[config.mk]
export PLATFORM = asap7
export DESIGN_NAME = warp_issue_arbiter
export DESIGN_NICKNAME = d
export VERILOG_FILES = /design/src/rtl/warp_issue_arbiter_pkg.sv /design/src/rtl/warp_issue_arbiter_rr_pick.sv /design/src/rtl/warp_issue_arbiter.sv
export SDC_FILE = /design/constraint.sdc
export NUM_CORES = 1
export LEC_CHECK = 0
export BUFFER_PORTS_ARGS = -buffer_cell BUFx4_ASAP7_75t_R
export CAP_MARGIN = 5
export CORE_MARGIN = 1
export CORE_UTILIZATION = 55
export CORNER = TC
export CTS_CLUSTER_DIAMETER = 25
export DETAILED_ROUTE_END_ITERATION = 16
export PLACE_DENSITY = 0.8
export SLEW_MARGIN = 5
export SYNTH_ARGS = -nofsm -noshare
export SYNTH_HDL_FRONTEND = slang
export SYNTH_SLANG_ARGS = --single-unit
[constraint.sdc]
# times in ps, capacitances in fF
create_clock -name clk -period 740 [get_ports clk]
set_input_delay 74 -clock clk [delete_from_list [all_inputs] [get_ports clk]]
set_output_delay 74 -clock clk [all_outputs]
set_load 2 [all_outputs]
[src/rtl/warp_issue_arbiter_pkg.sv]
// Shared types and helpers for the warp issue unit.
package gpu_iu_pkg;

    localparam int NUM_WARPS_DEF = 8;
    localparam int MAX_WARPS     = 64;

    typedef enum logic [1:0] {
        IU_IDLE = 2'd0,
        IU_RUN  = 2'd1,
        IU_DONE = 2'd2
    } iu_state_e;

    // Callers must pass a one-hot (or zero) vector; zero maps to index 0.
    function automatic int unsigned onehot2idx(input logic [MAX_WARPS-1:0] oh);
        int unsigned idx;
        idx = 0;
        for (int i = 0; i < MAX_WARPS; i++) begin
            if (oh[i]) idx = idx | i;
        end
        return idx;
    endfunction

endpackage

[src/rtl/warp_issue_arbiter_rr_pick.sv]
// Rotating-priority picker: first set req bit at or after prio, wrapping modulo N.
module rr_pick #(
    parameter int N = 8,
    parameter int W = $clog2(N)
) (
    input  logic [N-1:0] req,
    input  logic [W-1:0] prio,
    output logic [N-1:0] gnt
);

    logic         found;
    logic [W-1:0] idx;

    // N is a power of two, so W-bit addition wraps exactly at N.
    always_comb begin
        gnt   = '0;
        found = 1'b0;
        idx   = '0;
        for (int k = 0; k < N; k++) begin
            idx = prio + W'(k);
            if (!found && req[idx]) begin
                gnt[idx] = 1'b1;
                found    = 1'b1;
            end
        end
    end

endmodule

[src/rtl/warp_issue_arbiter.sv]
// Issue-unit scheduler: one issue grant and one exit grant per cycle, live-warp
// tracking and kernel-completion signalling.
module warp_issue_arbiter
    import gpu_iu_pkg::*;
#(
    parameter int NUM_WARPS = NUM_WARPS_DEF,
    parameter int WID_W     = $clog2(NUM_WARPS),
    parameter bit GREEDY    = 1'b0
) (
    input  logic                 clk,
    input  logic                 rst,
    input  logic                 Start_IU,
    input  logic [NUM_WARPS-1:0] WarpMask_Start_IU,
    input  logic [NUM_WARPS-1:0] Req_IB_IU,
    output logic [NUM_WARPS-1:0] Grt_IU_IB,
    input  logic [NUM_WARPS-1:0] Exit_Req_IB_IU,
    output logic [NUM_WARPS-1:0] Exit_Grt_IU_IB,
    input  logic                 Stall_OC_IU,
    output logic                 Issue_Valid_IU_OC,
    output logic [WID_W-1:0]     WarpID_IU_OC,
    output logic                 Exit_Valid_IU_RAU,
    output logic [WID_W-1:0]     Exit_WarpID_IU_RAU,
    output logic [NUM_WARPS-1:0] ActiveWarps_IU,
    output logic                 Done_IU,
    output logic [15:0]          IssueCnt_IU
);

    iu_state_e            state_q, state_d;
    logic [NUM_WARPS-1:0] active_q, active_d;
    logic [WID_W-1:0]     prio_q, prio_d;
    logic [15:0]          cnt_q, cnt_d;
    logic                 exit_vld_q, exit_vld_d;
    logic [WID_W-1:0]     exit_wid_q, exit_wid_d;

    logic                 run;
    logic                 start_ok;
    logic [NUM_WARPS-1:0] exit_cand;
    logic [NUM_WARPS-1:0] exit_grt;
    logic [NUM_WARPS-1:0] elig;
    logic [NUM_WARPS-1:0] issue_grt;
    logic [WID_W-1:0]     issue_wid;
    logic [WID_W-1:0]     exit_wid;

    // Grants are suppressed combinationally while reset is asserted.
    assign run       = (state_q == IU_RUN) && rst;
    assign start_ok  = Start_IU && (|WarpMask_Start_IU);
    assign exit_cand = Exit_Req_IB_IU & active_q;
    assign exit_grt  = run ? (exit_cand & (~exit_cand + NUM_WARPS'(1))) : '0;
    assign elig      = (run && !Stall_OC_IU) ? (Req_IB_IU & active_q & ~exit_grt) : '0;

    rr_pick #(.N(NUM_WARPS), .W(WID_W)) u_issue_pick (
        .req  (elig),
        .prio (prio_q),
        .gnt  (issue_grt)
    );

    assign issue_wid = WID_W'(onehot2idx(MAX_WARPS'(issue_grt)));
    assign exit_wid  = WID_W'(onehot2idx(MAX_WARPS'(exit_grt)));

    always_comb begin
        state_d    = state_q;
        active_d   = active_q;
        prio_d     = prio_q;
        cnt_d      = cnt_q;
        exit_vld_d = 1'b0;
        exit_wid_d = exit_wid_q;
        case (state_q)
            IU_IDLE, IU_DONE: begin
                if (start_ok) begin
                    state_d  = IU_RUN;
                    active_d = WarpMask_Start_IU;
                    prio_d   = '0;
                    cnt_d    = '0;
                end
            end
            IU_RUN: begin
                active_d = active_q & ~exit_grt;
                if (|exit_grt) begin
                    exit_vld_d = 1'b1;
                    exit_wid_d = exit_wid;
                end
                if (|issue_grt) begin
                    cnt_d  = cnt_q + 16'd1;
                    prio_d = GREEDY ? issue_wid : issue_wid + WID_W'(1);
                end
                if (active_d == '0) state_d = IU_DONE;
            end
            default: state_d = IU_IDLE;
        endcase
    end

    always_ff @(posedge clk) begin
        if (!rst) begin
            state_q    <= IU_IDLE;
            active_q   <= '0;
            prio_q     <= '0;
            cnt_q      <= '0;
            exit_vld_q <= 1'b0;
            exit_wid_q <= '0;
        end else begin
            state_q    <= state_d;
            active_q   <= active_d;
            prio_q     <= prio_d;
            cnt_q      <= cnt_d;
            exit_vld_q <= exit_vld_d;
            exit_wid_q <= exit_wid_d;
        end
    end

    assign Grt_IU_IB          = issue_grt;
    assign Exit_Grt_IU_IB     = exit_grt;
    assign Issue_Valid_IU_OC  = |issue_grt;
    assign WarpID_IU_OC       = issue_wid;
    assign Exit_Valid_IU_RAU  = exit_vld_q;
    assign Exit_WarpID_IU_RAU = exit_wid_q;
    assign ActiveWarps_IU     = active_q;
    assign Done_IU            = (state_q == IU_DONE);
    assign IssueCnt_IU        = cnt_q;

endmodule

==> impl_metrics.tcl, run 1 <==
set metrics [dict create \
    status "finished, final reports clean" \
    synthesis.instances 506 \
    synth_top_cell_by_area "DFFHQNx1" \
    drv_cap 0 \
    start_util 0.559 \
    synthFlopType "DFFHQNx1" \
    p_per_area_mw_per_mm2 6540 \
    async_flop_share 0 \
    placed_area_um2 63.6 \
    cts_num_sinks 33 \
    finalCriticalPeriod_ps 718 \
    switchingPower_w 0.000202 \
    pwr-share-clk 0.122 \
    worstSetupPathType "register to primary output" \
    synth_nets 534 \
    drc_errors 0 \
    fp.dieH_um 12.1 \
    min_path_cells 3 \
    min_path_type "input port to register" \
    io_pins 77 \
    startpoint_type "register" \
    p_sw_frac 0.477 \
    ant_nets 0 \
    hold_end "ActiveWarps_IU[6]" \
    arrival_ps 644 \
    dr.first_iter.drc_count 187 \
    syn_area_um2 56.1 \
    drt-m2-wl_um 454 \
    num_vias 5404 \
    stdcell_area_um2 64.8 \
    peakVddDrop_v 0.00290 \
    grt_pass1_wl_mm 2.34 \
    synth_area_leaders "DFFHQNx1 (17%), AND2x2 (7.3%), AO32x1 (6.9%), OR3x1 (4.8%), AND3x1 (4.7%)" \
    core-area_um2 100 \
    cts_resized 0 \
    worstReg2RegStart "ActiveWarps_IU[2]" \
    drive_gt1_frac 0.409 \
    clkSlewWorstSetupHoldPaths_ps 35 \
    synth.top_cell.area_share 0.171 \
    register_area_um2 9.62 \
    cts_buffers 5 \
    reg2regPathDepth 14 \
    pwr-share-comb 0.720 \
    max_slew_margin 0.683 \
    tightest_slew_ps 101 \
    grt_usage 0.119 \
    path_max_fanout 11 \
    nFillCells 553 \
    multi_input_area_um2 40.5 \
    reg2reg_slack_ps 94 \
    io_buffers 76 \
    max_freq_mhz 1390 \
    syn_area_per_cell_um2 0.111 \
    dr.pass1.iters 4 \
    cts_setup_buffers 0 \
    fin_crit_sh 0.970 \
    cts_buffer_depth 2 \
    min_from "WarpMask_Start_IU[6]" \
    ys_seq_area_frac 0.171 \
    grt_max_degree 38 \
    p_leak_nw 65.4 \
    fin_skew_ps 5.92 \
    top_layer_used "M5" \
    yosysWarnings 1 \
    antenna_cells 0 \
    die_w_um 12.1 \
    vias_per_cell 8.50 \
    end_kind "primary output" \
    slew_viol_final 0 \
    hold_viol_final 0 \
    internal_power_w 0.000222 \
    htree_levels 2 \
    r2r_end "IssueCnt_IU[11]" \
    wl_m3_um 738 \
    critical_path_required_ps 666 \
    place.gp.congestion 0.632 \
    synth.distinct_cells 50 \
    clk_latency_ps 55 \
    ys_seq_elements 33 \
    nets 589 \
    p_seq_frac 0.158 \
    drt-total-wl_mm 1.48 \
    tns_ps 0 \
    rsz0062_at_grt "false" \
    area_growth_pct 15.4 \
    drt-wirelength-per-cell_um 2.32 \
    dr_wl_m4_um 218 \
    grt_pass1_vias 4928 \
    setup_violations 0 \
    hold_buffers 0 \
    die_area_um2 146 \
    cts_tree "done" \
    root_buffer "BUFx2" \
    dp_hpwl_mm 1.14 \
    grt-ovfl-total 0 \
    placementRows 37 \
]
[metal layers]
| metal | vias to the layer above | track usage |
|---|---|---|
| M4 | 76 | 0.0397 |
| M2 | 2788 | 0.255 |
| M6 | 0 | 0 |
| M5 | 0 | 0.0388 |
| M3 | 522 | 0.246 |
| M7 | - | 0 |
| M1 | 2018 | - |
[flip-flops by register name, indices dropped and copies added, names as in the netlist]
name                flops
Exit_WarpID_IU_RAU      3
ActiveWarps_IU          8
Exit_Valid_IU_RAU       1
prio_q                  3
state_q                 2
IssueCnt_IU            16
[logic make-up (layout without fill, tap and decap cells)]
group	count (synthesis)	count (layout)	share of synthesized area
AND/OR/NAND/NOR	233	233	0.398
AO/OA/AOI/OAI	146	146	0.321
buffers and inverters	93	149	0.106
flip-flops	33	33	0.171
XOR/XNOR	1	1	0.00286
[Yosys cell counts (2+ instances only)]
| library cell | number |
|---|---|
| AO21x1 | 18 |
| AND4x1 | 17 |
| OR5x1 | 5 |
| AOI21x1 | 4 |
| OR4x1 | 18 |
| OA222x2 | 2 |
| NOR3x1 | 3 |
| AOI22x1 | 7 |
| AOI221x1 | 6 |
| OAI22x1 | 3 |
| AO22x1 | 6 |
| OR3x1 | 31 |
| AND5x1 | 5 |
| AO221x1 | 9 |
| DFFHQNx1 | 33 |
| BUFx3 | 2 |
| OAI21x1 | 8 |
| AND3x1 | 30 |
| OA21x2 | 20 |
| BUFx2 | 27 |
| OA22x2 | 5 |
| BUFx6f | 7 |
| AO222x2 | 2 |
| OR3x2 | 2 |
| INVx4 | 2 |
| AND2x2 | 47 |
| AO32x2 | 8 |
| INVx2 | 3 |
| OA211x2 | 10 |
| NOR2x1 | 25 |
| INVx1 | 47 |
| OR2x2 | 19 |
| AO33x2 | 2 |
| AO32x1 | 33 |
| NAND2x1 | 20 |
| NAND3x1 | 3 |
| INVx3 | 4 |
[cell type report]
cell class              instances  share of cell area
well taps                      74              0.0333
inverters                      56              0.0416
clock buffers                   8              0.0187
flip-flops and latches         33               0.149
multi-input cells             380               0.626
repair buffers                 85               0.132
[critical path, stage by stage, from the launching register on]
cell and delay, ps:
DFFHQNx1 80, INVx3 20, AO22x1 38, OR5x1 59, AND3x1 23, OR3x1 39
NAND3x1 48, AND3x2 57, AND4x1 61, AO32x1 41, AOI211x1 23, INVx1 22
OR4x1 24, OA21x2 24, BUFx4 25
[worst max-delay path by stage]
| stage | start | to | slack [ps] | cells past startpoint |
|---|---|---|---|---|
| floorplan | ActiveWarps_IU[0] | Issue_Valid_IU_OC | 161 | 15 |
| global placement | rst | Issue_Valid_IU_OC | 55 | 15 |
| detailed placement | rst | Issue_Valid_IU_OC | 45 | 15 |
| CTS | ActiveWarps_IU[2] | Issue_Valid_IU_OC | 30 | 14 |
| global route | ActiveWarps_IU[2] | Issue_Valid_IU_OC | 4 | 14 |
| finish | ActiveWarps_IU[2] | Issue_Valid_IU_OC | 22 | 14 |
[metrics by stage]
step / worst slack [ps] / hold WS, ps / instances / utilization / total power, W
finish: 22.0 / 63.1 / 636 / 0.645 / 0.000424
global route: 3.66 / 61.1 / 636 / 0.645 / 0.000436
CTS: 30.3 / 62.9 / 636 / 0.645 / 0.000419
detailed placement: 44.6 / 69.4 / 628 / 0.633 / 0.000370
global placement: 55.0 / 68.7 / 628 / 0.633 / 0.000367
floorplan: 161 / 63.1 / 506 / - / 0.000329
[power groups by stage]
stage          sequential (W)   clock, W  combinational [W]
2_1_floorplan       0.0000661          0           0.000263
5_1_grt             0.0000675  0.0000534           0.000315
3_5_place_dp        0.0000694          0           0.000300
6_report            0.0000671  0.0000516           0.000305
3_3_place_gp        0.0000694          0           0.000298
4_1_cts             0.0000670  0.0000515           0.000301
[placed cells by master, fill, tap and decap left out, types with 3 or more instances in the layout]
cell and instances:
OR2x2 19, BUFx4 76, OA21x2 20, INVx1 47
OR5x1 5, AO221x1 9, AO21x1 18, BUFx2 5
AOI22x1 7, OA22x2 5, INVx3 4, AOI21x1 4
OR3x1 31, NOR2x1 25, AO22x1 6, OR4x1 18
INVx2 3, BUFx3 9, AND3x1 30, OAI22x1 3
AND4x1 17, AO32x2 8, AO32x1 33, NOR3x1 3
AND2x2 47, DFFHQNx1 33, NAND2x1 20, OA211x2 10
OAI21x1 8, AND5x1 5, NAND3x1 3, AOI221x1 6
(Power assumes the default switching activity.)
==> run 2: changes to the inputs <==
--- a/config.mk
+++ b/config.mk
@@ -12,8 +12,11 @@
 export CORNER = TC
 export CTS_CLUSTER_DIAMETER = 25
 export DETAILED_ROUTE_END_ITERATION = 16
-export PLACE_DENSITY = 0.8
+export PLACE_DENSITY = 0.81
+export REMOVE_ABC_BUFFERS = 1
 export SLEW_MARGIN = 5
 export SYNTH_ARGS = -nofsm -noshare
 export SYNTH_HDL_FRONTEND = slang
+export SYNTH_HIERARCHICAL = 1
+export SYNTH_MINIMUM_KEEP_SIZE = 0
 export SYNTH_SLANG_ARGS = --single-unit
==> impl_metrics.tcl, run 2 <==
set metrics [dict create \
    status "finished, final reports clean" \
    path_common_cell "AO21x1" \
    final_cell_mix "BUFx4 (76), INVx1 (46), AND2x2 (41), DFFHQNx1 (32)" \
    drv_cap 0 \
    setup_violations 0 \
    crit_slowest_cell "DFFHQNx1" \
    syn_area_per_cell_um2 0.113 \
    utilization 0.701 \
    drc_errors 0 \
    ys_seq_area_frac 0.196 \
    synthTopCellsByCount "INVx1 (48), AND2x2 (42), DFFHQNx1 (33), AND3x1 (30), NAND2x1 (26)" \
    placed_area_um2 58.7 \
    drt-wirelength-per-cell_um 2.07 \
    rsz0062_at_grt "false" \
    synth-compound-area-share 0.312 \
    io_pins 77 \
    synth_area_leaders "DFFHQNx1 (20%), AND2x2 (7.5%), AO32x1 (5.5%), AND3x1 (5.3%), NAND2x1 (4.6%)" \
    cts_tree "done" \
    final_cell_count_no_fill 591 \
    drt-total-wl_mm 1.23 \
    nets 551 \
    max_slew_margin 0.605 \
    grt-ovfl-total 0 \
    syn_area_um2 49.1 \
    area_growth_pct 23.0 \
    synth.top_cell.area_share 0.196 \
    register_area_um2 9.64 \
    dp_hpwl_um 992 \
    dr.pass1.iters 4 \
    vias_per_cell 7.85 \
    die_area_um2 131 \
    hold_viol_final 0 \
    path_max_fanout 7 \
    final_common_cell "BUFx4" \
    antenna_cells 0 \
    arrival_ps 651 \
    worstSetupPathType "register to primary output" \
    cts_buffers 5 \
    ys_seq_elements 33 \
    finalCriticalPeriod_ps 725 \
    num_vias 4642 \
    synthFlopType "DFFHQNx1" \
    min_path_type "input port to register" \
    nFillCells 477 \
    crit_chain "INVx2 -> AOI22x1 -> AND5x1 -> AO21x1 -> NOR2x1 -> AND2x2 -> AO21x1 -> AO221x1 -> AO21x1 -> AND4x1 -> AO222x2 -> OR4x1 -> OR4x1 -> BUFx3 -> OR2x2 -> BUFx4" \
    root_buffer "BUFx2" \
    grt_usage 0.111 \
    synth_xor_area_frac 0.0365 \
    synth_simple_gate_area_frac 0.367 \
    core-area_um2 86.3 \
    critical_path_required_ps 666 \
    clkSlewWorstSetupHoldPaths_ps 34 \
    dr.first_iter.drc_count 193 \
    async_flop_share 0 \
    cts_num_sinks 33 \
    tightest_slew_ps 127 \
    peakVddDrop_v 0.00312 \
    grt_pass1_vias 4119 \
    synthMostInstantiatedCell "INVx1" \
    largest_register_ffs 16 \
    end_kind "primary output" \
    cts_buffer_depth 2 \
    synth_comb_area_leader "simple AND/OR/NAND/NOR gates" \
    p_leak_nw 69.9 \
    max_freq_mhz 1380 \
    clk_latency_ps 52 \
    fp.dieH_um 11.5 \
    cpPeakStageDelay_ps 67 \
    io_buffers 76 \
    synthAdderAreaFrac 0 \
    multi_input_area_um2 35.4 \
    grt_max_degree 20 \
    dpl.cell_count 574 \
    place.gp.congestion 0.633 \
    startpoint_type "register" \
    start_util 0.570 \
    placementRows 34 \
    p_per_area_mw_per_mm2 6600 \
    synth_top_cell_by_area "DFFHQNx1" \
    synthesis.instances 436 \
    htree_levels 2 \
    yosysWarnings 33 \
    die_w_um 11.5 \
    drive_gt1_frac 0.442 \
    synth.distinct_cells 42 \
    grt_pass1_wl_mm 1.98 \
    slew_viol_final 0 \
    fin_skew_ps 4.85 \
    fin_crit_sh 0.980 \
    ant_nets 0 \
    stdcell_area_um2 60.5 \
]
-- run 2: cell families after synthesis --
family                    after synthesis
and+or+nand+nor                       189
xor gates and xnor gates               11
DFF                                    33
buffers and inverters                  77
AOI/OAI and AO/OA                     126
-- run 2: worst paths after layout --
check | start | to | slack, ps | depth (start not counted)
setup / recovery | ActiveWarps_IU[0] | Issue_Valid_IU_OC | 15 | 16
hold / removal | WarpMask_Start_IU[3] | ActiveWarps_IU[3] | 49 | 2
setup reg to reg | ActiveWarps_IU[0] | IssueCnt_IU[10] | 16 | 19
hold reg to reg | IssueCnt_IU[6] | IssueCnt_IU[6] | 72 | 2
-- run 2: what timing repair did --
item / CTS / global route
endpoints found under the hold margin: 0 / 0
setup buffers: 2 / 8
hold buffers: 0 / 0
setup endpoints to repair: 2 / 4
pin swaps: 1 / 4
resized for setup: 2 / 5
-- run 2: layout make-up --
cell class / instances / area share
Clock buffer: 6 / 0.00940
Clock inverter: 1 / 0.00121
Inverter: 49 / 0.0362
Multi-Input combinational cell: 326 / 0.585
Sequential cell: 33 / 0.159
Tap cell: 68 / 0.0328
Timing Repair Buffer: 108 / 0.176
-- run 2: per-stage QoR --
stage / power [W] / TNS [ps] / hold WS, ps / setup WS (ps)
after global routing: 0.000411 / 0 / 47.4 / 0.868
after detailed placement: 0.000352 / -0.650 / 71.2 / -0.650
after floorplan: 0.000270 / -541 / 66.4 / -55.7
final: 0.000399 / 0 / 49.2 / 14.7
after global placement: 0.000350 / 0 / 69.3 / 4.19
after CTS: 0.000387 / 0 / 49.6 / 1.19
-- run 2: layer usage --
metal	routed length [um]	part of all wire	global-route usage
M2	432	0.35	0.256
M3	600	0.49	0.227
M4	154	0.13	0.0286
M5	38	0.031	0.0246
M6	0	0	0
M7	0	0	0
-- run 2: where the power goes --
group | total, W | internal [W] | switching, W
logic | 0.000305 | 0.000146 | 0.000158
clock network | 0.0000317 | 0.0000131 | 0.0000186
registers | 0.0000627 | 0.0000590 | 0.00000373
total | 0.000399 | 0.000218 | 0.000181
-- run 2: critical path, delay by kind of cell (launching register included) --
family	cells	cell delay, ps
buf+inv	3	71
simple gates	7	239
flops	1	67
compound gates	6	218
==> run 3: changes to the inputs <==
--- a/config.mk
+++ b/config.mk
@@ -7,12 +7,14 @@
 export LEC_CHECK = 0
 export BUFFER_PORTS_ARGS = -buffer_cell BUFx4_ASAP7_75t_R
 export CAP_MARGIN = 5
+export CORE_ASPECT_RATIO = 0.7
 export CORE_MARGIN = 1
 export CORE_UTILIZATION = 55
 export CORNER = TC
 export CTS_CLUSTER_DIAMETER = 25
 export DETAILED_ROUTE_END_ITERATION = 16
 export PLACE_DENSITY = 0.81
+export RECOVER_POWER = 50
 export REMOVE_ABC_BUFFERS = 1
 export SLEW_MARGIN = 5
 export SYNTH_ARGS = -nofsm -noshare
==> impl_metrics.tcl, run 3 (synthesis results as in run 2) <==
set metrics [dict create \
    status "finished, final reports clean" \
    hold_end "ActiveWarps_IU[1]" \
    critical_path_required_ps 784 \
    htree_levels 2 \
    die_w_um 13.3 \
    min_path_cells 2 \
    reg2regPathDepth 19 \
    stdcell_area_um2 59.3 \
    die_area_um2 132 \
    tightest_slew_ps 136 \
    hold_buffers 0 \
    r2r_end "IssueCnt_IU[10]" \
    largest_register_ffs 16 \
    peakVddDrop_v 0.00940 \
    drt-wirelength-per-cell_um 2.23 \
    max_slew_margin 0.576 \
    grt_pass1_vias 4158 \
    finalPower_w 0.000386 \
    grt_max_degree 20 \
    drc_errors 0 \
    final_common_cell "BUFx4" \
    clk_latency_ps 56 \
    fin_crit_sh 0.989 \
    num_vias 4691 \
    crit_chain "INVx1 -> AOI22x1 -> AND5x1 -> AO21x1 -> NOR2x1 -> AND2x2 -> AO21x1 -> OAI22x1 -> OA211x2 -> BUFx3 -> AND4x1 -> OA21x2 -> OR3x1 -> OR4x1 -> OA211x2 -> NOR2x2 -> OR4x2 -> XNOR2x2 -> AND2x2" \
    worstSetupPathType "register to register" \
    clkSlewWorstSetupHoldPaths_ps 21 \
    drv_cap 0 \
    max_freq_mhz 1370 \
    dp_slack_ps -25.5 \
    fin_ws_ps 8.48 \
    cts_num_sinks 33 \
    nFillCells 461 \
    ant_nets 0 \
    setup_violations 0 \
    worstReg2RegStart "ActiveWarps_IU[0]" \
    nets 543 \
    slew_viol_final 0 \
    tns_ps 0 \
    cpPeakStageDelay_ps 60 \
    cts_buffers 5 \
    drt-total-wl_mm 1.28 \
    cts_tree "done" \
    drive_gt1_frac 0.428 \
    p_per_area_mw_per_mm2 6500 \
    reg2reg_slack_ps 8 \
    fin_skew_ps 3.29 \
    antenna_cells 0 \
    root_buffer "BUFx4" \
    core-area_um2 84.9 \
    fp.dieH_um 9.91 \
    area_growth_pct 20.7 \
    finalCriticalPeriod_ps 732 \
    dr.pass1.iters 4 \
    place.gp.congestion 0.688 \
    final_cell_mix "BUFx4 (81), INVx1 (47), AND2x2 (42), DFFHQNx1 (33), AND3x1 (30)" \
    vias_per_cell 8.20 \
    p_leak_nw 68.0 \
    grt_usage 0.115 \
    crit_slowest_cell "AND5x1" \
    path_max_fanout 13 \
    startpoint_type "register" \
    start_util 0.579 \
    hold_viol_final 0 \
    io_pins 77 \
    end_kind "register" \
    dp_hpwl_mm 1.03 \
    placed_area_um2 58.2 \
    dr.first_iter.drc_count 146 \
    placementRows 28 \
    rsz0062_at_grt "true" \
    arrival_ps 776 \
    grt-ovfl-total 0 \
    cts_buffer_depth 2 \
    min_path_type "input port to register" \
    io_buffers 76 \
    min_from "WarpMask_Start_IU[1]" \
    grt_pass1_wl_mm 2.00 \
]
-- run 3: layout make-up --
type	count	area [um2]	area share
inverter	49	2.17	0.0366
sequential	33	9.62	0.162
tap	56	1.63	0.0275
timing repair buffer	100	9.90	0.167
clock inverter	1	0.0729	0.00123
clock buffer	7	0.700	0.0118
multi-input combinational	326	35.2	0.594
-- run 3: worst max-delay path by stage --
stage / slack (ps) / from / endpoint / cells past startpoint
2_1_floorplan: -56 / state_q[0] / IssueCnt_IU[10] / 18
3_3_place_gp: -17 / Exit_Req_IB_IU[0] / IssueCnt_IU[10] / 19
3_5_place_dp: -25 / Exit_Req_IB_IU[0] / IssueCnt_IU[10] / 19
4_1_cts: 16 / ActiveWarps_IU[0] / IssueCnt_IU[10] / 19
5_1_grt: -5 / ActiveWarps_IU[0] / IssueCnt_IU[10] / 19
6_report: 8 / ActiveWarps_IU[0] / IssueCnt_IU[10] / 19
-- run 3: metal layers --
metal  wire length (um)  track usage  part of all wire  vias up
M2                  482        0.293              0.38     2427
M7                    0            0                 0        -
M1                    -            -                 -     1768
M5                   26       0.0188             0.020        4
M6                    1            0           0.00078        0
M4                  222       0.0565              0.17       47
M3                  543        0.197              0.43      445
-- run 3: repair_timing --
| item | 4_1_cts | 5_1_grt |
|---|---|---|
| endpoints found under the setup margin | 2 | 6 |
| setup buffers | 0 | 3 |
| pin swaps | 0 | 1 |
| resized for setup | 1 | 1 |
-- run 3: stage by stage --
step,std cells,hold WS (ps),util
6_report,572,50.2,0.699
3_5_place_dp,561,71.6,0.686
5_1_grt,572,48.0,0.699
3_3_place_gp,561,69.1,0.686
2_1_floorplan,408,66.4,-
4_1_cts,569,49.7,0.696
-- run 3: power breakdown --
part / switching (W) / internal, W / total, W
Combinational: 0.000155 / 0.000133 / 0.000288
Sequential: 0.00000357 / 0.0000592 / 0.0000627
Clock: 0.0000181 / 0.0000165 / 0.0000346
-- run 3: worst max-delay path: cells and delay by family (launching register included) --
family,cells,cell delay (ps)
compound gates,7,251
xor+xnor,1,32
buf+inv,2,60
flops,1,60
simple gates,9,311
